This design was run with a modified .lib file in place of the original IHP SG13G2 PDK's. Gate delays, capacitances and power were changed (see the excerpt below), so these are not the results of the original IHP SG13G2. The PDK's .lef, .gds and wire RC files are unchanged.

[src/rtl/decode_pipe.sv]
// MIPS instruction decode stage: decodes on enqueue into a small circular buffer
// and presents the head entry from a dedicated output register.
module decode_pipe #(
    parameter int IMM_W = 32,
    parameter int PC_W  = 32,
    parameter int DEPTH = 2
) (
    input  logic             clk_i,
    input  logic             rst_n_i,
    input  logic             flush_i,
    input  logic             in_valid_i,
    output logic             in_ready_o,
    input  logic [31:0]      instr_i,
    input  logic [PC_W-1:0]  pc_i,
    input  logic             sign_ext_i,
    output logic             out_valid_o,
    input  logic             out_ready_i,
    output logic [4:0]       rs_o,
    output logic [4:0]       rt_o,
    output logic [4:0]       rd_o,
    output logic [4:0]       shamt_o,
    output logic [5:0]       op_o,
    output logic [5:0]       funct_o,
    output logic [25:0]      target_o,
    output logic [IMM_W-1:0] imm_o,
    output logic [PC_W-1:0]  pc_o,
    output logic             is_r_type_o,
    output logic             is_i_type_o,
    output logic             is_j_type_o,
    output logic             use_link_reg_o
);

    localparam int PTR_W = $clog2(DEPTH);
    localparam int CNT_W = $clog2(DEPTH + 1);

    typedef struct packed {
        logic [5:0]       op;
        logic [4:0]       rs;
        logic [4:0]       rt;
        logic [4:0]       rd;
        logic [4:0]       shamt;
        logic [5:0]       funct;
        logic [25:0]      target;
        logic [IMM_W-1:0] imm;
        logic [PC_W-1:0]  pc;
        logic             is_r;
        logic             is_i;
        logic             is_j;
        logic             link;
    } entry_t;

    // Handshake: a transfer happens on a rising edge where valid && ready && !flush_i;
    // ready never depends on the opposite side's ready, only on occupancy.
    entry_t           mem [DEPTH];
    entry_t           dec;
    entry_t           head_q;
    entry_t           head_d;
    logic [PTR_W-1:0] rd_ptr;
    logic [PTR_W-1:0] wr_ptr;
    logic [PTR_W-1:0] rd_nxt;
    logic [PTR_W-1:0] wr_nxt;
    logic [CNT_W-1:0] count;
    logic             push;
    logic             pop;

    assign in_ready_o  = (count < CNT_W'(DEPTH));
    assign out_valid_o = (count != '0);
    assign push        = in_valid_i && in_ready_o && !flush_i;
    assign pop         = out_valid_o && out_ready_i && !flush_i;
    assign rd_nxt      = (rd_ptr == PTR_W'(DEPTH - 1)) ? '0 : rd_ptr + 1'b1;
    assign wr_nxt      = (wr_ptr == PTR_W'(DEPTH - 1)) ? '0 : wr_ptr + 1'b1;

    always_comb begin
        dec            = '0;
        dec.op         = instr_i[31:26];
        dec.rs         = instr_i[25:21];
        dec.rt         = instr_i[20:16];
        dec.rd         = instr_i[15:11];
        dec.shamt      = instr_i[10:6];
        dec.funct      = instr_i[5:0];
        dec.target     = instr_i[25:0];
        dec.imm        = {IMM_W{sign_ext_i & instr_i[15]}};
        dec.imm[15:0]  = instr_i[15:0];
        dec.pc         = pc_i;
        dec.is_r       = (dec.op == 6'h00);
        dec.is_j       = (dec.op == 6'h02) || (dec.op == 6'h03);
        dec.is_i       = !dec.is_r && !dec.is_j;
        dec.link       = ((dec.op == 6'h01) && ((dec.rt == 5'h10) || (dec.rt == 5'h11)))
                       || ((dec.op == 6'h00) && (dec.funct == 6'h09))
                       || (dec.op == 6'h03);
    end

    // The head register tracks mem[rd_ptr]; a push into an empty (or emptying)
    // buffer bypasses storage so the entry is visible one cycle later.
    always_comb begin
        head_d = head_q;
        if (pop) begin
            if (count == CNT_W'(1)) begin
                if (push) head_d = dec;
            end else begin
                head_d = mem[rd_nxt];
            end
        end else if (push && (count == '0)) begin
            head_d = dec;
        end
    end

    always_ff @(posedge clk_i) begin
        if (rst_n_i && push) mem[wr_ptr] <= dec;
    end

    always_ff @(posedge clk_i) begin
        if (!rst_n_i) begin
            count  <= '0;
            rd_ptr <= '0;
            wr_ptr <= '0;
            head_q <= '0;
        end else if (flush_i) begin
            count  <= '0;
            rd_ptr <= '0;
            wr_ptr <= '0;
        end else begin
            if (push) wr_ptr <= wr_nxt;
            if (pop)  rd_ptr <= rd_nxt;
            case ({push, pop})
                2'b10:   count <= count + 1'b1;
                2'b01:   count <= count - 1'b1;
                default: count <= count;
            endcase
            head_q <= head_d;
        end
    end

    assign op_o           = head_q.op;
    assign rs_o           = head_q.rs;
    assign rt_o           = head_q.rt;
    assign rd_o           = head_q.rd;
    assign shamt_o        = head_q.shamt;
    assign funct_o        = head_q.funct;
    assign target_o       = head_q.target;
    assign imm_o          = head_q.imm;
    assign pc_o           = head_q.pc;
    assign is_r_type_o    = head_q.is_r;
    assign is_i_type_o    = head_q.is_i;
    assign is_j_type_o    = head_q.is_j;
    assign use_link_reg_o = head_q.link;

endmodule

[config.mk]
export PLATFORM = ihp-sg13g2
export DESIGN_NAME = decode_pipe
export DESIGN_NICKNAME = d
export VERILOG_FILES = /design/src/rtl/decode_pipe.sv
export SDC_FILE = /design/constraint.sdc
export NUM_CORES = 1
export LEC_CHECK = 0
export ABC_CLOCK_PERIOD_IN_PS = 1900
export BUFFER_PORTS_ARGS = -buffer_cell sg13g2_buf_2
export CAP_MARGIN = 25
export CORE_MARGIN = 20
export CORE_UTILIZATION = 56
export CTS_CLUSTER_SIZE = 8
export DETAILED_ROUTE_END_ITERATION = 16
export LIB_FILES = /design/modified/sg13g2_stdcell_typ_1p20V_25C.lib
export PLACE_DENSITY = 0.85
export SYNTH_ARGS = -nofsm -noshare
export SYNTH_HDL_FRONTEND = slang
export SYNTH_SLANG_ARGS = --single-unit
[constraint.sdc]
create_clock -name clk_i -period 1.9 [get_ports clk_i]
set_clock_uncertainty 0.15 [all_clocks]
set_input_delay 0.095 -clock clk_i [delete_from_list [all_inputs] [get_ports clk_i]]
set_output_delay 0.095 -clock clk_i [all_outputs]
set_load 0.02 [all_outputs]
[ihp-sg13g2_excerpts/config.mk]
# Some lines of ihp-sg13g2/config.mk
# A value set with ?= is a default, which the design's own settings replace.
export DONT_USE_CELLS += \
sg13g2_lgcp_1 \
sg13g2_sighold \
sg13g2_slgcp_1 \
sg13g2_dfrbp_2
export CORE_MARGIN ?= 17.5
export PLACE_DENSITY ?= 0.65
export MIN_ROUTING_LAYER    ?= Metal2
export MAX_ROUTING_LAYER    ?= Metal5
[ihp-sg13g2_excerpts/tech.lef]
# Some lines of ihp-sg13g2/lef/sg13g2_tech.lef
LAYER Metal1
  TYPE ROUTING ;
  DIRECTION HORIZONTAL ;
  PITCH 0.42 ;
  WIDTH 0.16 ;
END Metal1
LAYER Metal2
  TYPE ROUTING ;
  DIRECTION VERTICAL ;
  PITCH 0.48 ;
  WIDTH 0.20 ;
END Metal2
LAYER Metal3
  TYPE ROUTING ;
  DIRECTION HORIZONTAL ;
  PITCH 0.42 ;
  WIDTH 0.20 ;
END Metal3
LAYER Metal4
  TYPE ROUTING ;
  DIRECTION VERTICAL ;
  PITCH 0.48 ;
  WIDTH 0.20 ;
END Metal4
LAYER Metal5
  TYPE ROUTING ;
  DIRECTION HORIZONTAL ;
  PITCH 0.42 ;
  WIDTH 0.20 ;
END Metal5
# Some lines of ihp-sg13g2/lef/sg13g2_stdcell.lef
SITE CoreSite
  CLASS CORE ;
  SIZE 0.48 BY 3.78 ;
END CoreSite
[ihp-sg13g2_excerpts/setRC.tcl]
# Some lines of ihp-sg13g2/setRC.tcl
# kohm/um and pF/um, for estimates until the routed wires are extracted.
set_layer_rc -layer Metal2 -resistance 2.53519E-03 -capacitance 1.69121E-04
set_layer_rc -layer Metal3 -resistance 1.54329E-03 -capacitance 1.82832E-04
set_layer_rc -layer Metal4 -resistance 6.31424E-04 -capacitance 1.66454E-04
set_layer_rc -layer Metal5 -resistance 6.84051E-04 -capacitance 8.57431E-05
set_wire_rc -signal -resistance 2.07259E-03 -capacitance 1.73072E-04
set_wire_rc -clock -resistance 2.48603E-03 -capacitance 1.44812E-04
[ihp-sg13g2_excerpts/modified/cells.lib]
/* Modified .lib (not the original IHP SG13G2 values) */
/* An excerpt, not the whole library; the values are the modified ones that the flow read. Cells:
   for some kinds of gate, the type with the most instances after synthesis of run 1. It also covers
   part of the worst setup path after synthesis of run 1. Some of that path's arcs have their delay
   table, with only the index points near the path's slews and loads. Where several tables fit an
   arc's edges, the slowest sets its delay; tables that set no delay on this path are left out.
   Further tables are examples, with their first few index points only. Other cells, attributes and
   tables are omitted. */
/* /design/modified/sg13g2_stdcell_typ_1p20V_25C.lib (modified) */
library (sg13g2_stdcell_typ_1p20V_25C) {
  delay_model : table_lookup;
  capacitive_load_unit (1,pf);
  leakage_power_unit : "1pW";
  time_unit : "1ns";
  voltage_unit : "1V";
  nom_voltage : 1.2;
  power_lut_template (POWER_7x7ds1) {
    variable_1 : input_transition_time;
    variable_2 : total_output_net_capacitance;
  }
  lu_table_template (TIMING_DELAY_7x7ds1) {
    variable_1 : input_net_transition;
    variable_2 : total_output_net_capacitance;
  }
  power_lut_template (passive_POWER_7x1ds1) {
    variable_1 : input_transition_time;
  }
  cell (sg13g2_a21oi_1) {
    area : 9.072;
    cell_leakage_power : 81.2787;
    pin (Y) {
      direction : "output";
      function : "!((A1*A2)+B1)";
      internal_power () {
        related_pin : "B1";
        rise_power (POWER_7x7ds1) {
          index_1 ("0.0186, 0.0966");
          index_2 ("0.001, 0.0234");
          values ( \
            "0.00213864, 0.00256534", \
            "0.00208195, 0.00232801" \
          );
        }
      }
    }
    pin (A1) {
      direction : "input";
      capacitance : 0.00415921;
      rise_capacitance : 0.00412057;
      fall_capacitance : 0.00419785;
    }
    pin (A2) {
      direction : "input";
      capacitance : 0.0042083;
      rise_capacitance : 0.00427223;
      fall_capacitance : 0.00414436;
    }
    pin (B1) {
      direction : "input";
      capacitance : 0.00397204;
      rise_capacitance : 0.00406934;
      fall_capacitance : 0.00387475;
    }
  }
  cell (sg13g2_a221oi_1) {
    area : 14.5152;
    pin (Y) {
      direction : "output";
      function : "!((A1*A2)+(B1*B2)+C1)";
      timing () {
        related_pin : "B1";
        timing_sense : negative_unate;
        timing_type : combinational;
        when : "(A1 * !A2 * B2 * !C1)";
        cell_rise (TIMING_DELAY_7x7ds1) {
          index_1 ("0.0186, 0.0966, 0.174");
          index_2 ("0.001, 0.0234, 0.039");
          values ( \
            "0.157469, 0.488783, 0.715749", \
            "0.201473, 0.537817, 0.765768", \
            "0.233617, 0.580663, 0.809186" \
          );
        }
      }
    }
    pin (A1) {
      direction : "input";
      capacitance : 0.00409384;
      rise_capacitance : 0.00405892;
      fall_capacitance : 0.00412875;
    }
    pin (A2) {
      direction : "input";
      capacitance : 0.00414341;
      rise_capacitance : 0.00421005;
      fall_capacitance : 0.00407678;
    }
    pin (B1) {
      direction : "input";
      capacitance : 0.00403585;
      rise_capacitance : 0.00402437;
      fall_capacitance : 0.00404733;
    }
    pin (B2) {
      direction : "input";
      capacitance : 0.00416841;
      rise_capacitance : 0.00425764;
      fall_capacitance : 0.0040792;
    }
    pin (C1) {
      direction : "input";
      capacitance : 0.00394114;
      rise_capacitance : 0.00404805;
      fall_capacitance : 0.00383423;
    }
  }
  cell (sg13g2_and3_1) {
    area : 12.7008;
    cell_leakage_power : 159.862;
    pin (X) {
      direction : "output";
      function : "(A*B*C)";
      timing () {
        related_pin : "A";
        timing_sense : positive_unate;
        timing_type : combinational;
        cell_rise (TIMING_DELAY_7x7ds1) {
          index_1 ("0.0186, 0.0966, 0.174");
          index_2 ("0.001, 0.0234, 0.039");
          values ( \
            "0.11777, 0.216815, 0.274407", \
            "0.159427, 0.259142, 0.31711", \
            "0.189752, 0.291478, 0.349475" \
          );
        }
      }
    }
    pin (A) {
      direction : "input";
      capacitance : 0.00243429;
      rise_capacitance : 0.00242746;
      fall_capacitance : 0.00244112;
    }
    pin (B) {
      direction : "input";
      capacitance : 0.00241383;
      rise_capacitance : 0.00245427;
      fall_capacitance : 0.0023734;
    }
    pin (C) {
      direction : "input";
      capacitance : 0.00242158;
      rise_capacitance : 0.00247355;
      fall_capacitance : 0.00236962;
    }
  }
  cell (sg13g2_buf_1) {
    area : 7.2576;
    cell_leakage_power : 94.8726;
    pin (X) {
      direction : "output";
      function : "A";
    }
    pin (A) {
      direction : "input";
      capacitance : 0.00226339;
      rise_capacitance : 0.00229273;
      fall_capacitance : 0.00223405;
    }
  }
  cell (sg13g2_buf_8) {
    area : 23.5872;
    pin (X) {
      direction : "output";
      function : "A";
      timing () {
        related_pin : "A";
        timing_sense : positive_unate;
        timing_type : combinational;
        cell_rise (TIMING_DELAY_7x7ds1) {
          index_1 ("0.0186, 0.0966");
          index_2 ("0.001, 0.1872, 0.312");
          values ( \
            "0.0670445, 0.154453, 0.207094", \
            "0.112414, 0.201234, 0.253696" \
          );
        }
      }
    }
    pin (A) {
      direction : "input";
      capacitance : 0.00856578;
      rise_capacitance : 0.00870885;
      fall_capacitance : 0.00842272;
    }
  }
  cell (sg13g2_dfrbpq_1) {
    area : 48.9888;
    cell_leakage_power : 321.625;
    pin (Q) {
      direction : "output";
      function : "IQ";
      timing () {
        related_pin : "CLK";
        timing_sense : non_unate;
        timing_type : rising_edge;
        cell_fall (TIMING_DELAY_7x7ds1) {
          index_1 ("0.0186, 0.0966, 0.174");
          index_2 ("0.001, 0.0234");
          values ( \
            "0.24377, 0.330406", \
            "0.303193, 0.390028", \
            "0.34314, 0.429929" \
          );
        }
      }
    }
    pin (CLK) {
      direction : "input";
      capacitance : 0.00271429;
      rise_capacitance : 0.00290996;
      fall_capacitance : 0.002486;
      internal_power () {
        rise_power (passive_POWER_7x1ds1) {
          index_1 ("0.0186, 0.0966, 0.174");
          values ( \
            "0.0082851, 0.00799537, 0.00801517" \
          );
        }
      }
    }
    pin (D) {
      direction : "input";
      capacitance : 0.00139123;
      rise_capacitance : 0.00138134;
      fall_capacitance : 0.00140113;
    }
    pin (RESET_B) {
      direction : "input";
      capacitance : 0.00498493;
      rise_capacitance : 0.00499466;
      fall_capacitance : 0.00497681;
    }
    ff (IQ,IQN) {
      clear : "RESET_B'";
      clocked_on : "CLK";
      next_state : "D";
    }
  }
  cell (sg13g2_inv_1) {
    area : 5.4432;
    cell_leakage_power : 56.7029;
    pin (Y) {
      direction : "output";
      function : "!(A)";
      timing () {
        related_pin : "A";
        timing_sense : negative_unate;
        timing_type : combinational;
        cell_rise (TIMING_DELAY_7x7ds1) {
          index_1 ("0.0186, 0.0966, 0.174");
          index_2 ("0.001, 0.0234");
          values ( \
            "0.0228268, 0.0942356", \
            "0.0442151, 0.141391", \
            "0.0548998, 0.178743" \
          );
        }
      }
    }
    pin (A) {
      direction : "input";
      capacitance : 0.00395708;
      rise_capacitance : 0.0040285;
      fall_capacitance : 0.00388568;
    }
  }
  cell (sg13g2_mux2_1) {
    area : 18.144;
    cell_leakage_power : 243.876;
    pin (X) {
      direction : "output";
      function : "(!S*A0)+(S*A1)";
      timing () {
        related_pin : "A0";
        timing_sense : positive_unate;
        timing_type : combinational;
        cell_rise (TIMING_DELAY_7x7ds1) {
          index_1 ("0.0186, 0.0966, 0.174");
          index_2 ("0.001, 0.0234");
          values ( \
            "0.0863164, 0.163473", \
            "0.125117, 0.202637", \
            "0.151521, 0.230016" \
          );
        }
      }
      internal_power () {
        related_pin : "S";
        rise_power (POWER_7x7ds1) {
          index_1 ("0.0186, 0.0966");
          index_2 ("0.001, 0.0234");
          values ( \
            "0.00535529, 0.00557985", \
            "0.0053014, 0.00551457" \
          );
        }
      }
    }
    pin (A0) {
      direction : "input";
      capacitance : 0.00311422;
      rise_capacitance : 0.00316177;
      fall_capacitance : 0.00306665;
    }
    pin (A1) {
      direction : "input";
      capacitance : 0.00323076;
      rise_capacitance : 0.00327813;
      fall_capacitance : 0.0031834;
    }
    pin (S) {
      direction : "input";
      capacitance : 0.00565635;
      rise_capacitance : 0.00570818;
      fall_capacitance : 0.00560451;
    }
  }
  cell (sg13g2_nand2_1) {
    area : 7.2576;
    cell_leakage_power : 76.3709;
    pin (Y) {
      direction : "output";
      function : "!(A*B)";
    }
    pin (A) {
      direction : "input";
      capacitance : 0.00366513;
      rise_capacitance : 0.0037181;
      fall_capacitance : 0.00361216;
    }
    pin (B) {
      direction : "input";
      capacitance : 0.00378221;
      rise_capacitance : 0.00393196;
      fall_capacitance : 0.00363245;
    }
  }
  cell (sg13g2_nand2b_1) {
    area : 9.072;
    pin (Y) {
      direction : "output";
      function : "!(!A_N*B)";
      timing () {
        related_pin : "A_N";
        timing_sense : positive_unate;
        timing_type : combinational;
        cell_rise (TIMING_DELAY_7x7ds1) {
          index_1 ("0.0186, 0.0966");
          index_2 ("0.001, 0.0234, 0.039");
          values ( \
            "0.0880319, 0.198681, 0.272232", \
            "0.144395, 0.25601, 0.329876" \
          );
        }
      }
    }
    pin (A_N) {
      direction : "input";
      capacitance : 0.00284757;
      rise_capacitance : 0.00288557;
      fall_capacitance : 0.00280957;
    }
    pin (B) {
      direction : "input";
      capacitance : 0.00384222;
      rise_capacitance : 0.00399251;
      fall_capacitance : 0.00369194;
    }
  }
  cell (sg13g2_nor2_1) {
    area : 7.2576;
    cell_leakage_power : 102.825;
    pin (Y) {
      direction : "output";
      function : "!(A+B)";
      timing () {
        related_pin : "A";
        timing_sense : negative_unate;
        timing_type : combinational;
        cell_rise (TIMING_DELAY_7x7ds1) {
          index_1 ("0.0186, 0.0966");
          index_2 ("0.001, 0.0234");
          values ( \
            "0.0494985, 0.204042", \
            "0.0774205, 0.240767" \
          );
        }
      }
    }
    pin (A) {
      direction : "input";
      capacitance : 0.0035576;
      rise_capacitance : 0.00352425;
      fall_capacitance : 0.00359094;
    }
    pin (B) {
      direction : "input";
      capacitance : 0.0034153;
      rise_capacitance : 0.00350154;
      fall_capacitance : 0.00332905;
    }
  }
  cell (sg13g2_o21ai_1) {
    area : 9.072;
    cell_leakage_power : 119.042;
    pin (Y) {
      direction : "output";
      function : "!((A1+A2)*B1)";
      timing () {
        related_pin : "A1";
        timing_sense : negative_unate;
        timing_type : combinational;
        cell_rise (TIMING_DELAY_7x7ds1) {
          index_1 ("0.0186, 0.0966");
          index_2 ("0.001, 0.0234");
          values ( \
            "0.0868939, 0.290715", \
            "0.123953, 0.332842" \
          );
        }
      }
    }
    pin (A1) {
      direction : "input";
      capacitance : 0.00384357;
      rise_capacitance : 0.00394917;
      fall_capacitance : 0.00373797;
    }
    pin (A2) {
      direction : "input";
      capacitance : 0.00380828;
      rise_capacitance : 0.0040214;
      fall_capacitance : 0.00359517;
    }
    pin (B1) {
      direction : "input";
      capacitance : 0.00365898;
      rise_capacitance : 0.00376157;
      fall_capacitance : 0.00355639;
    }
  }
  cell (sg13g2_or2_1) {
    area : 9.072;
    cell_leakage_power : 80.4265;
    pin (X) {
      direction : "output";
      function : "(A+B)";
    }
    pin (A) {
      direction : "input";
      capacitance : 0.00281437;
      rise_capacitance : 0.0028036;
      fall_capacitance : 0.00282514;
    }
    pin (B) {
      direction : "input";
      capacitance : 0.00261872;
      rise_capacitance : 0.00267781;
      fall_capacitance : 0.00255961;
    }
  }
  cell (sg13g2_or2_2) {
    area : 10.8864;
    pin (X) {
      direction : "output";
      function : "(A+B)";
      timing () {
        related_pin : "A";
        timing_sense : positive_unate;
        timing_type : combinational;
        cell_fall (TIMING_DELAY_7x7ds1) {
          index_1 ("0.0186, 0.0966, 0.174");
          index_2 ("0.001, 0.0468");
          values ( \
            "0.130215, 0.214939", \
            "0.163323, 0.248612", \
            "0.188904, 0.275358" \
          );
        }
      }
    }
    pin (A) {
      direction : "input";
      capacitance : 0.00279994;
      rise_capacitance : 0.00278658;
      fall_capacitance : 0.00281331;
    }
    pin (B) {
      direction : "input";
      capacitance : 0.00260334;
      rise_capacitance : 0.00266307;
      fall_capacitance : 0.00254359;
    }
  }
  cell (sg13g2_tiehi) {
    area : 7.2576;
    cell_leakage_power : 62.1307;
    pin (L_HI) {
      direction : "output";
      function : "1";
    }
  }
  cell (sg13g2_xnor2_1) {
    area : 14.5152;
    cell_leakage_power : 144.128;
    pin (Y) {
      direction : "output";
      function : "!(A^B)";
      timing () {
        related_pin : "A";
        timing_sense : non_unate;
        timing_type : combinational;
        cell_rise (TIMING_DELAY_7x7ds1) {
          index_1 ("0.0186, 0.0966");
          index_2 ("0.001, 0.0234, 0.039");
          values ( \
            "0.110968, 0.380287, 0.563748", \
            "0.167153, 0.445909, 0.630113" \
          );
        }
      }
    }
    pin (A) {
      direction : "input";
      capacitance : 0.00725211;
      rise_capacitance : 0.00729492;
      fall_capacitance : 0.00720929;
    }
    pin (B) {
      direction : "input";
      capacitance : 0.00656392;
      rise_capacitance : 0.0065914;
      fall_capacitance : 0.00653644;
    }
  }
}
(results with the modified .lib)
# Cells and area after synthesis of run 1, for the excerpt's cell types
[synth_cells_by_type]
columns = ["lib_cell", "n", "area_um2"]
rows = [
  ["mux2_1", 257, 4663.0],
  ["dfrbpq_1", 211, 10336.6],
  ["nand2_1", 75, 544.3],
  ["a21oi_1", 72, 653.2],
  ["buf_1", 72, 522.5],
  ["nand2b_1", 70, 635.0],
  ["o21ai_1", 16, 145.2],
  ["buf_8", 10, 235.9],
  ["nor2_1", 9, 65.3],
  ["inv_1", 7, 38.1],
  ["or2_1", 5, 45.4],
  ["a221oi_1", 2, 29.0],
  ["and3_1", 2, 25.4],
  ["xnor2_1", 1, 14.5],
  ["or2_2", 1, 10.9],
  ["tiehi", 1, 7.3],
  ["types not in the excerpt (15)", 64, 965.3],
  ["all cells", 875, 18936.9],
]

# Slew, load and delay along the worst setup path after synthesis of run 1
# No wires, ideal clock.
[synth_launch]
path_kind = "reg2reg"
launch_clk_at_ns = 0.0000
[synth_path_arcs]
columns = ["lib_cell", "pins", "edges", "input_transition_ns", "fanout", "load_pF", "arc_delay_ns", "t_out_ns"]
rows = [
  ["dfrbpq_1", "CLK -> Q", "rise -> fall", 0.0000, 1, 0.0084, 0.2583, 0.2583],
  ["buf_8", "A -> X", "fall -> fall", 0.0565, 6, 0.0200, 0.1054, 0.3637],
  ["or2_2", "A -> X", "fall -> fall", 0.0293, 3, 0.0277, 0.1841, 0.5479],
  ["a221oi_1", "B1 -> Y", "fall -> rise", 0.0754, 1, 0.0027, 0.2144, 0.7623],
  ["buf_2", "A -> X", "rise -> rise", 0.1701, 3, 0.0348, 0.2040, 0.9663],
  ["buf_16", "A -> X", "rise -> rise", 0.1004, 10, 0.1216, 0.1430, 1.1093],
  ["buf_8", "A -> X", "rise -> rise", 0.0561, 10, 0.0289, 0.1020, 1.2113],
  ["nand2b_1", "A_N -> Y", "rise -> rise", 0.0354, 1, 0.0043, 0.1163, 1.3276],
  ["a21oi_1", "A2 -> Y", "rise -> fall", 0.1312, 1, 0.0014, 0.1368, 1.4644],
]
[synth_capture]
arrival_ns = 1.4644
t_required_ns = 1.5212
setup_slack_ns = 0.0567

(results with the modified .lib)
==> reports/metrics.yaml, run 1 <==
outcome:
  status: "finished with violations"
  violations_in_the_final_reports: "setup timing"
setup_path:
  worstPathArrival_ns: 2.06
  critPathLaunchType: "register"
  worst-setup-path-type: "register to register"
  rr_worst_depth: 9
  critical_path.endpoint_type: "register"
  maximum_fanout_count_along_the_critical_path: 8
  critical_path_required_ns: 1.89
timing:
  layout_worst_path_cycle_share_pct: 109.0
  timing_max_transition_violations_final: 0
  finalWorstSetupSlack_ns: -0.1703
  pins_over_their_fanout_limit: 0
  max_slew.worst_pin.slew_ns: 0.4956
  setup_viol: 48
  setup_repair_after_global_routing_missed_its_margin: "true"
  max_clock_freq_mhz: 483.0
  timing.slew.headroom_pct: 80.24
  final_hold_violation_count: 0
  finalWorstPathRequiredPeriod_ns: 2.070
clock_network:
  cts_tree: "done"
  cts_buffers: 32
  clkSinkCount: 211
  cts-root-to-sink-buffers: 3
  clk_latency_ns: 0.37
  clkSlewWorstSetupHoldPaths_ns: 0.03
  cts_root_buffer: "sg13g2_buf_8"
  cts_max_level: 2
place:
  io_buffers: 197
  detailed_place.area_um2: 22110
  placement.setup.worst_slack_ns: -0.3583
  place_congestion: 0.6067
  placed_wire_length_estimate_after_detailed_placement_mm: 28.00
routing:
  avgViaCountPerCell: 5.440
  drt_wl_total_mm: 38.88
  route.antenna.remaining_nets: 0
  detailedRoute.firstIterationViolations: 324
  vias: 7540
  drcViolationCount: 0
  wl_metal2_mm: 22.59
  post_drt_wl_per_cell_um: 28.05
  routed-wl-metal4_um: 496
  wl_metal3_mm: 15.80
  drt_pass1_iterations: 4
yosys:
  synth-seq-area-share_pct: 54.58
  synth_cell_type_count: 31
  synthesis.instances: 875
  synth_area_um2: 18940
  postSynthRegisterBits: 211
  synth_top_flop_cell: "sg13g2_dfrbpq_1"
  synth.yosys.warnings: 1
  synthesis.area_per_instance_um2: 21.64
global_routing:
  grt-ovfl-total: 0
  groute.layer.metal4.usage_pct: 0
  first_pass_grt_wire_length_mm: 58.24
  vias_in_the_first_global_route: 8037
  grt.busiest_layer: "Metal2"
  groute.layer.metal3.usage_pct: 14.46
  grt_max_degree: 9
  antenna_violations_before_repair: 0
  grtUsageTotal_pct: 9.756
  grt_util_metal2_pct: 25.82
floorplan:
  die_width_um: 223.9
  row_count: 47
  floorplan.initialDensity_pct: 58.13
  io-pin-count: 198
  core_um2: 32580
  tap-cell-count: 0
  die_area_um2: 50130
  fp.dieH_um: 223.9
power:
  power_report.internal_total_mw: 7.609
  design_power_total_mw: 9.679
  power.combinational.fraction_pct: 11.1
  ir_worst_vdd_mv: 7.183
  power_density_nw_per_um2: 380.9
  netSwitchingPower_mw: 2.070
  pwr-share-clk_pct: 33.0
  seqPwrFrac_pct: 55.9
  netSwitchingFraction_pct: 21.39
  p_leak_nw: 652.1
cells_and_area:
  final_cell_mix: "257 x sg13g2_mux2_1, 219 x sg13g2_buf_2, 211 x sg13g2_tiehi"
  post-route-cell-area_um2: 25410
  syn_to_final_growth_pct: 34.21
  final_net_count: 1456
  insertedDiodeCount: 0
  layout.cells.most_common: "sg13g2_mux2_1"
  fraction_of_layout_cells_with_a_size_suffix_above_1_pct: 25.97
min_path:
  worst_hold_path.num_cells: 3
  hold_class: "primary input to register"
run:
  drv.max_cap_violation_count: 0
[worst max-delay path, stage by stage (launching register included)]
cell and delay (ns):
sg13g2_dfrbpq_2 0.30, sg13g2_or2_2 0.15, sg13g2_a221oi_1 0.26, sg13g2_buf_4 0.23, sg13g2_buf_8 0.11, sg13g2_buf_16 0.10
sg13g2_buf_16 0.09, sg13g2_buf_16 0.08, sg13g2_nand2b_1 0.17, sg13g2_a21oi_1 0.19
[cells by family (layout without fill, tap and decap cells)]
family | count (synthesis) | count (layout) | synth area share, %
XOR/XNOR | 2 | 2 | 0.1533
other | 1 | 211 | 0.03833
AO/OA/AOI/OAI | 91 | 91 | 4.436
AND/OR/NAND/NOR | 189 | 189 | 8.566
flip-flops | 211 | 211 | 54.58
multiplexers | 257 | 257 | 24.62
buffers and inverters | 124 | 425 | 7.598
[layout make-up]
cell class | count | area, um^2
Clock buffer | 33 | 1388
Clock inverter | 1 | 10.89
Fill cell | 1169 | 7161
Inverter | 7 | 38.10
Multi-Input combinational cell | 539 | 7334
Sequential cell | 211 | 10340
Tie cell | 211 | 1531
Timing Repair Buffer | 384 | 4772
[sequential cells by signal, summed over array words and instances, names as in the netlist, 4 cells and up]
| signal | flops |
|---|---|
| target_o | 4 |
| pc_o | 32 |
| rd_o | 4 |
| rs_o | 5 |
| rt_o | 4 |
| mem | 138 |
| op_o | 6 |
| funct_o | 5 |
| shamt_o | 4 |
[metrics by stage]
stage / setup TNS, ns / hold WS, ns / cells / util, %
after global placement: -0.09142 / 0.2064 / 1273 / 67.82
after floorplan: 0 / 0.1107 / 1085 / -
after global routing: -11.12 / 0.01095 / 1386 / 78.02
after detailed placement: -5.804 / 0.2109 / 1275 / 67.86
after CTS: -3.565 / 0.002591 / 1383 / 76.94
final: -2.017 / 0.02458 / 1386 / 78.02
[power by group through the flow]
stage / clock, mW / sequential, mW / combinational, mW
after detailed placement: 0 / 5.44 / 0.901
after floorplan: 0 / 5.39 / 0.622
after CTS: 3.20 / 5.40 / 1.04
after global routing: 3.36 / 5.46 / 1.17
after global placement: 0 / 5.41 / 0.863
final: 3.19 / 5.41 / 1.08
[cell usage after synthesis, types with 3 or more instances]
cell type / instances / share of area (%)
sg13g2_a21oi_1: 72 / 3.4
sg13g2_buf_1: 72 / 2.8
sg13g2_buf_16: 7 / 1.7
sg13g2_buf_2: 15 / 0.72
sg13g2_buf_4: 13 / 1.0
sg13g2_buf_8: 10 / 1.2
sg13g2_dfrbpq_1: 211 / 55
sg13g2_inv_1: 7 / 0.20
sg13g2_mux2_1: 257 / 25
sg13g2_nand2_1: 75 / 2.9
sg13g2_nand2_2: 7 / 0.40
sg13g2_nand2b_1: 70 / 3.4
sg13g2_nand3_1: 3 / 0.14
sg13g2_nor2_1: 9 / 0.34
sg13g2_nor2b_1: 6 / 0.29
sg13g2_o21ai_1: 16 / 0.77
sg13g2_or2_1: 5 / 0.24
sg13g2_or4_1: 3 / 0.23
[metal layers]
metal	vias to the layer above	share of wire, %
Metal4	0	1.3
Metal2	3480	58
Metal1	3942	-
Metal3	118	41
Metal5	-	0
[timing repair]
action / 4_1_cts / 5_1_grt
hold endpoints to repair: 131 / 0
hold buffers: 65 / 0
endpoints found under the setup margin: 98 / 171
pin swaps: 24 / 28
resized for setup: 53 / 57
setup buffers: 9 / 6
cloned: 0 / 0
[path summary, 6_finish.rpt]
| path | start | slack [ns] | end |
|---|---|---|---|
| max reg2reg | count[1]$_SDFFE_PP0P_ | -0.17 | pc_o[5]$_SDFFE_PN0P_ |
| max | count[1]$_SDFFE_PP0P_ | -0.17 | pc_o[5]$_SDFFE_PN0P_ |
| min reg2reg | mem[1][108]$_DFFE_PP_ | 0.31 | mem[1][108]$_DFFE_PP_ |
| min | sign_ext_i | 0.02 | mem[1][67]$_DFFE_PP_ |
Note: power is estimated with default switching activity, not from simulation.
==> inputs of run 2 (changes only) <==
Settings changed: CORE_MARGIN 20 to unset, RECOVER_POWER set to 100.
(results with the modified .lib)
==> run 2 against run 1 <==
Effect of this change:
- the flow still finishes with violations (setup timing)
- combinational power is essentially flat
- hold slack better by 0.0049 ns
- first-iteration DRC count increased by 6.5%
- die area decreased by 4.4%
- wire length shrank 2.0%
- clock power barely moved
- sequential power about the same
- largest cell class unchanged
- global-route usage up 0.14 points
- clock-buffer cell count stayed put
- fmax is 6.4% higher
==> reports/metrics.yaml, run 2 (same netlist as run 1, synthesis figures left out) <==
outcome:
  status: "finished with violations"
  violations_in_the_final_reports: "setup timing"
floorplan:
  floorplan.initialDensity_pct: 56.92
  core_um2: 33270
  tap-cell-count: 0
  io-pin-count: 198
  die_area_um2: 47910
  die_width_um: 218.9
  fp.dieH_um: 218.9
  row_count: 48
timing:
  max_clock_freq_mhz: 514.0
  max_slew.worst_pin.slew_ns: 0.4071
  setup_repair_after_global_routing_missed_its_margin: "true"
  finalWorstSetupSlack_ns: -0.04566
  final_hold_violation_count: 0
  timing_max_transition_violations_final: 0
  finalWorstPathRequiredPeriod_ns: 1.946
  timing.slew.headroom_pct: 83.77
  setup_viol: 3
  layout_worst_path_cycle_share_pct: 102.4
  pins_over_their_fanout_limit: 0
routing:
  drt_pass1_iterations: 4
  avgViaCountPerCell: 5.456
  drt_wl_total_mm: 38.09
  route.antenna.remaining_nets: 0
  post_drt_wl_per_cell_um: 27.56
  detailedRoute.firstIterationViolations: 345
  vias: 7540
  drcViolationCount: 0
setup_path:
  worstPathArrival_ns: 1.92
  rr_worst_depth: 8
  reg2reg_slack_ns: -0.05
  critical_path.endpoint_type: "register"
  worst-setup-path-type: "register to register"
  maximum_fanout_count_along_the_critical_path: 8
  critical_path_required_ns: 1.87
  critPathLaunchType: "register"
power:
  p_leak_nw: 689.2
  power.combinational.fraction_pct: 11.1
  pwr-share-clk_pct: 33.0
  power_report.internal_total_mw: 7.600
  netSwitchingFraction_pct: 21.27
  ir_worst_vdd_mv: 4.546
  seqPwrFrac_pct: 55.9
  netSwitchingPower_mw: 2.053
  design_power_total_mw: 9.654
  power_density_nw_per_um2: 380.3
cells_and_area:
  registers.top_by_ff_count: "mem"
  area_of_the_multi_input_gates_um2: 7370
  layout.cells.most_common: "sg13g2_mux2_1"
  fin_util_pct: 76.30
  insertedDiodeCount: 0
  post-route-cell-area_um2: 25390
  fraction_of_layout_cells_with_a_size_suffix_above_1_pct: 21.42
  final_cell_count_no_fill: 1382
  syn_to_final_growth_pct: 34.05
  ff_latch_area_um2: 10340
  final_cell_mix: "257 x sg13g2_mux2_1, 211 x sg13g2_tiehi, 209 x sg13g2_dfrbpq_1"
  largest_register_ffs: 138
  final_net_count: 1452
  fill_cells: 1276
clock_network:
  clk_latency_ns: 0.37
  cts_max_level: 2
  cts-root-to-sink-buffers: 3
  clkSlewWorstSetupHoldPaths_ns: 0.03
  cts_buffers: 32
  cts_root_buffer: "sg13g2_buf_8"
  cts_tree: "done"
  clkSinkCount: 211
global_routing:
  first_pass_grt_wire_length_mm: 55.81
  grtUsageTotal_pct: 9.895
  grt-ovfl-total: 0
  grt_max_degree: 9
  antenna_violations_before_repair: 0
  vias_in_the_first_global_route: 7849
place:
  placed_wire_length_estimate_after_detailed_placement_mm: 26.59
  io_buffers: 197
  placement.setup.worst_slack_ns: -0.2335
  place_congestion: 0.5425
  detailed_place.area_um2: 22090
  dp_cells: 1266
run:
  drv.max_cap_violation_count: 0
min_path:
  worst_hold_path.num_cells: 3
  hold_class: "primary input to register"
==> run 2: per-stage QoR <==
step,setup TNS [ns],hold WS (ns)
after floorplan,0,0.1107
after global placement,-5.117,0.2067
after detailed placement,-10.69,0.2098
after CTS,-0.03993,0.01419
after global routing,-2.164,0.03131
final,-0.05503,0.02947
==> run 2: power groups by stage <==
stage / registers [mW] / clock network (mW) / logic (mW)
after floorplan: 5.39 / 0 / 0.622
after global placement: 5.40 / 0 / 0.864
after detailed placement: 5.43 / 0 / 0.898
after CTS: 5.39 / 3.20 / 1.00
after global routing: 5.44 / 3.36 / 1.18
final: 5.39 / 3.18 / 1.08
==> run 2: final timing paths <==
check                        start                         to
max          count[1]$_SDFFE_PP0P_  target_o[10]$_SDFFE_PN0P_
min                    instr_i[15]       mem[0][67]$_DFFE_PP_
max reg2reg  count[1]$_SDFFE_PP0P_  target_o[10]$_SDFFE_PN0P_
min reg2reg   mem[1][16]$_DFFE_PP_       mem[1][16]$_DFFE_PP_
==> run 2: timing repair <==
action	in CTS	in global routing
setup buffers	5	16
resized for setup	25	97
pin swaps	11	49
endpoints found under the hold margin	132	0
hold buffers	66	0
endpoints found under the setup margin	114	148
==> run 2: worst max-delay path: stages (launching register included) <==
cell and delay [ns]:
sg13g2_dfrbpq_2 0.30, sg13g2_or2_2 0.16, sg13g2_a221oi_1 0.24, sg13g2_buf_1 0.17, sg13g2_buf_8 0.13, sg13g2_buf_16 0.11
sg13g2_buf_8 0.10, sg13g2_nand2_1 0.13, sg13g2_a21oi_1 0.19
==> run 2: layer usage <==
metal	up-vias	GRT usage, %	routed length [um]
Metal4	2	0.1564	1038
Metal3	149	14.68	15440
Metal2	3453	25.98	21610
Metal1	3936	-	-
Metal5	-	0	2
==> run 2: final cells by class <==
type	count	share of cell area, %
clock inverters	1	0.04288
repair buffers	380	18.54
tie cells	211	6.032
multi-input cells	539	29.03
inverters	7	0.1501
flip-flops and latches	211	40.73
clock buffers	33	5.468
==> inputs of run 3 (changes only) <==
Settings changed: ABC_CLOCK_PERIOD_IN_PS 1900 to 1550, CORE_UTILIZATION 56 to 51, PLACE_DENSITY 0.85 to 0.81.
Clock period 1.9 ns to 1.55 ns, I/O delays scaled along.
(results with the modified .lib)
==> run 3 against run 2 <==
Effect of this change:
- the run still ends with setup timing unresolved
- wire length rose by 0.45%
- fmax fell by 2.9%
- sequential power rose by 23%
- flip-flop and latch count did not move
- first-iteration DRC count fell by 19%
- clock-buffer cell count did not move
- via count rose by 0.80%
- core utilization fell by 4.1 points
- non-clock buffer count rose by 51
- hold slack got worse by 0.0057 ns
- die area rose by 8.2%
- critical path type unchanged
- critical endpoint is now pc_o[0]$_SDFFE_PN0P_
- highest routed layer unchanged
==> reports/metrics.yaml, run 3 (same netlist as run 1, synthesis figures left out) <==
setup_path:
  regToRegStartpoint: "count[1]$_SDFFE_PP0P_"
  critical_path.most_common_cell: "sg13g2_buf_16"
  critPathLaunchType: "register"
  worst-setup-path-type: "register to register"
  maximum_fanout_count_along_the_critical_path: 8
  worstPathArrival_ns: 1.99
  r2r-end: "pc_o[0]$_SDFFE_PN0P_"
  crit_path_largest_cell_delay_ns: 0.31
  crit_path_top_delay_cell: "sg13g2_a221oi_1"
  critical_path.top_delay_family: "buffers and inverters"
  rr_worst_depth: 7
  critical_path_required_ns: 1.53
  reg2reg_slack_ns: -0.45
  worstPathBufferInverterCount: 3
  critical_path.endpoint_type: "register"
  cp_cell_sequence: "or2_2, a221oi_1, buf_4, buf_16, buf_16, nand2b_1, a21oi_2"
timing:
  setup_total_negative_slack_ns: -49.78
  finalWorstPathRequiredPeriod_ns: 2.004
  max_slew.worst_pin.slew_ns: 0.3292
  finalWorstSetupSlack_ns: -0.4535
  setup_repair_after_global_routing_missed_its_margin: "true"
  fin_worst_hold_slack_ns: 0.02376
  layout_worst_path_cycle_share_pct: 129.3
  timing_max_transition_violations_final: 0
  pins_over_their_fanout_limit: 0
  max_clock_freq_mhz: 499.1
  timing.slew.headroom_pct: 86.87
  final_hold_violation_count: 0
  setup_viol: 208
routing:
  post_drt_wl_per_cell_um: 26.70
  wl_metal3_mm: 15.58
  avgViaCountPerCell: 5.304
  wl_metal2_mm: 22.06
  routed-wl-metal4_um: 614
  route.antenna.remaining_nets: 0
  drt_wl_total_mm: 38.26
  detailedRoute.firstIterationViolations: 278
  drt_pass1_iterations: 4
  drcViolationCount: 0
  vias: 7600
cells_and_area:
  final_cell_mix: "257 x sg13g2_mux2_1, 211 x sg13g2_tiehi, 210 x sg13g2_dfrbpq_1"
  fill_cells: 1525
  fraction_of_layout_cells_with_a_size_suffix_above_1_pct: 20.17
  registers.top_by_ff_count: "mem"
  largest_register_ffs: 138
  final_net_count: 1503
  insertedDiodeCount: 0
  post-route-cell-area_um2: 26220
  layout.cells.most_common: "sg13g2_mux2_1"
  syn_to_final_growth_pct: 38.44
global_routing:
  vias_in_the_first_global_route: 8246
  first_pass_grt_wire_length_mm: 58.04
  grtUsageTotal_pct: 9.481
  grt_max_degree: 9
  grt-ovfl-total: 0
  antenna_violations_before_repair: 0
place:
  placed_wire_length_estimate_after_detailed_placement_mm: 27.24
  detailed_place.area_um2: 22630
  placement.setup.worst_slack_ns: -0.6084
  place_congestion: 0.5209
  io_buffers: 197
min_path:
  hold_class: "primary input to register"
  hold_start: "instr_i[31]"
  worst_hold_path.num_cells: 4
  min_to: "mem[0][1]$_DFFE_PP_"
floorplan:
  die_area_um2: 51850
  row_count: 50
  fp.dieH_um: 227.7
  io-pin-count: 198
  core_um2: 36290
  die_width_um: 227.7
  floorplan.initialDensity_pct: 52.19
  tap-cell-count: 0
clock_network:
  clkSlewWorstSetupHoldPaths_ns: 0.03
  cts_tree: "done"
  clk_latency_ns: 0.37
  cts_buffers: 32
  clkSinkCount: 211
  cts-root-to-sink-buffers: 3
  cts_root_buffer: "sg13g2_buf_8"
  cts_max_level: 2
power:
  design_power_total_mw: 11.90
  power_density_nw_per_um2: 453.9
  p_leak_nw: 838.8
  ir_worst_vdd_mv: 9.847
outcome:
  violations_in_the_final_reports: "setup timing"
  status: "finished with violations"
run:
  drv.max_cap_violation_count: 0
run 3: cell types whose count changed in the layout (fill, tap and decap cells not counted), sizes merged:
cell,before,now
dlygate4sd2,3,0
dlygate4sd3,63,68
buf,347,396
run 3: what timing repair did:
action / CTS / global route
hold buffers: 68 / 0
endpoints found under the setup margin: 207 / 216
hold endpoints to repair: 141 / 0
gates resized for setup: 104 / 39
setup buffers: 21 / 8
pin swaps: 57 / 28
run 3: tightest hold or removal path, cell delays in order:
cell and delay (ns):
sg13g2_buf_2 0.10, sg13g2_nor4_1 0.09, sg13g2_nand2_1 0.12, sg13g2_o21ai_1 0.09
run 3: through the flow:
stage                     util (%)  instances
after floorplan                  -       1085
after global placement       62.33       1302
after detailed placement     62.38       1304
after CTS                    71.70       1425
after global routing         72.25       1433
final                        72.25       1433
run 3: routing by layer:
layer / up-vias / share of wire (%) / GRT usage (%)
Metal1: 4036 / - / -
Metal2: 3443 / 58 / 24.47
Metal3: 117 / 41 / 14.24
Metal5: - / 0.018 / 0
Metal4: 4 / 1.6 / 0.2784
run 3: report_power, final:
group	switching, mW	internal, mW	total [mW]
registers	0.307	6.31	6.61
logic	0.673	0.695	1.37
clock network	1.56	2.36	3.92
run 3: how the worst max path moves through the flow:
stage | end | start | depth (start not counted) | slack, ns
floorplan | funct_o[4]$_SDFFE_PN0P_ | count[1]$_SDFFE_PP0P_ | 8 | -0.28
global placement | target_o[20]$_SDFFE_PN0P_ | count[1]$_SDFFE_PP0P_ | 7 | -0.36
detailed placement | pc_o[28]$_SDFFE_PN0P_ | count[1]$_SDFFE_PP0P_ | 9 | -0.61
CTS | is_r_type_o$_SDFFE_PN0P_ | count[1]$_SDFFE_PP0P_ | 6 | -0.45
global route | pc_o[0]$_SDFFE_PN0P_ | count[1]$_SDFFE_PP0P_ | 7 | -0.56
finish | pc_o[0]$_SDFFE_PN0P_ | count[1]$_SDFFE_PP0P_ | 7 | -0.45
run 3: layout make-up:
type / instances / area [um^2] / area share (%)
Multi-Input combinational cell: 539 / 7390 / 28.19
Clock inverter: 1 / 10.89 / 0.04153
Tie cell: 211 / 1531 / 5.841
Clock buffer: 33 / 1388 / 5.294
Timing Repair Buffer: 431 / 5519 / 21.05
Inverter: 7 / 38.10 / 0.1453
Sequential cell: 211 / 10340 / 39.44
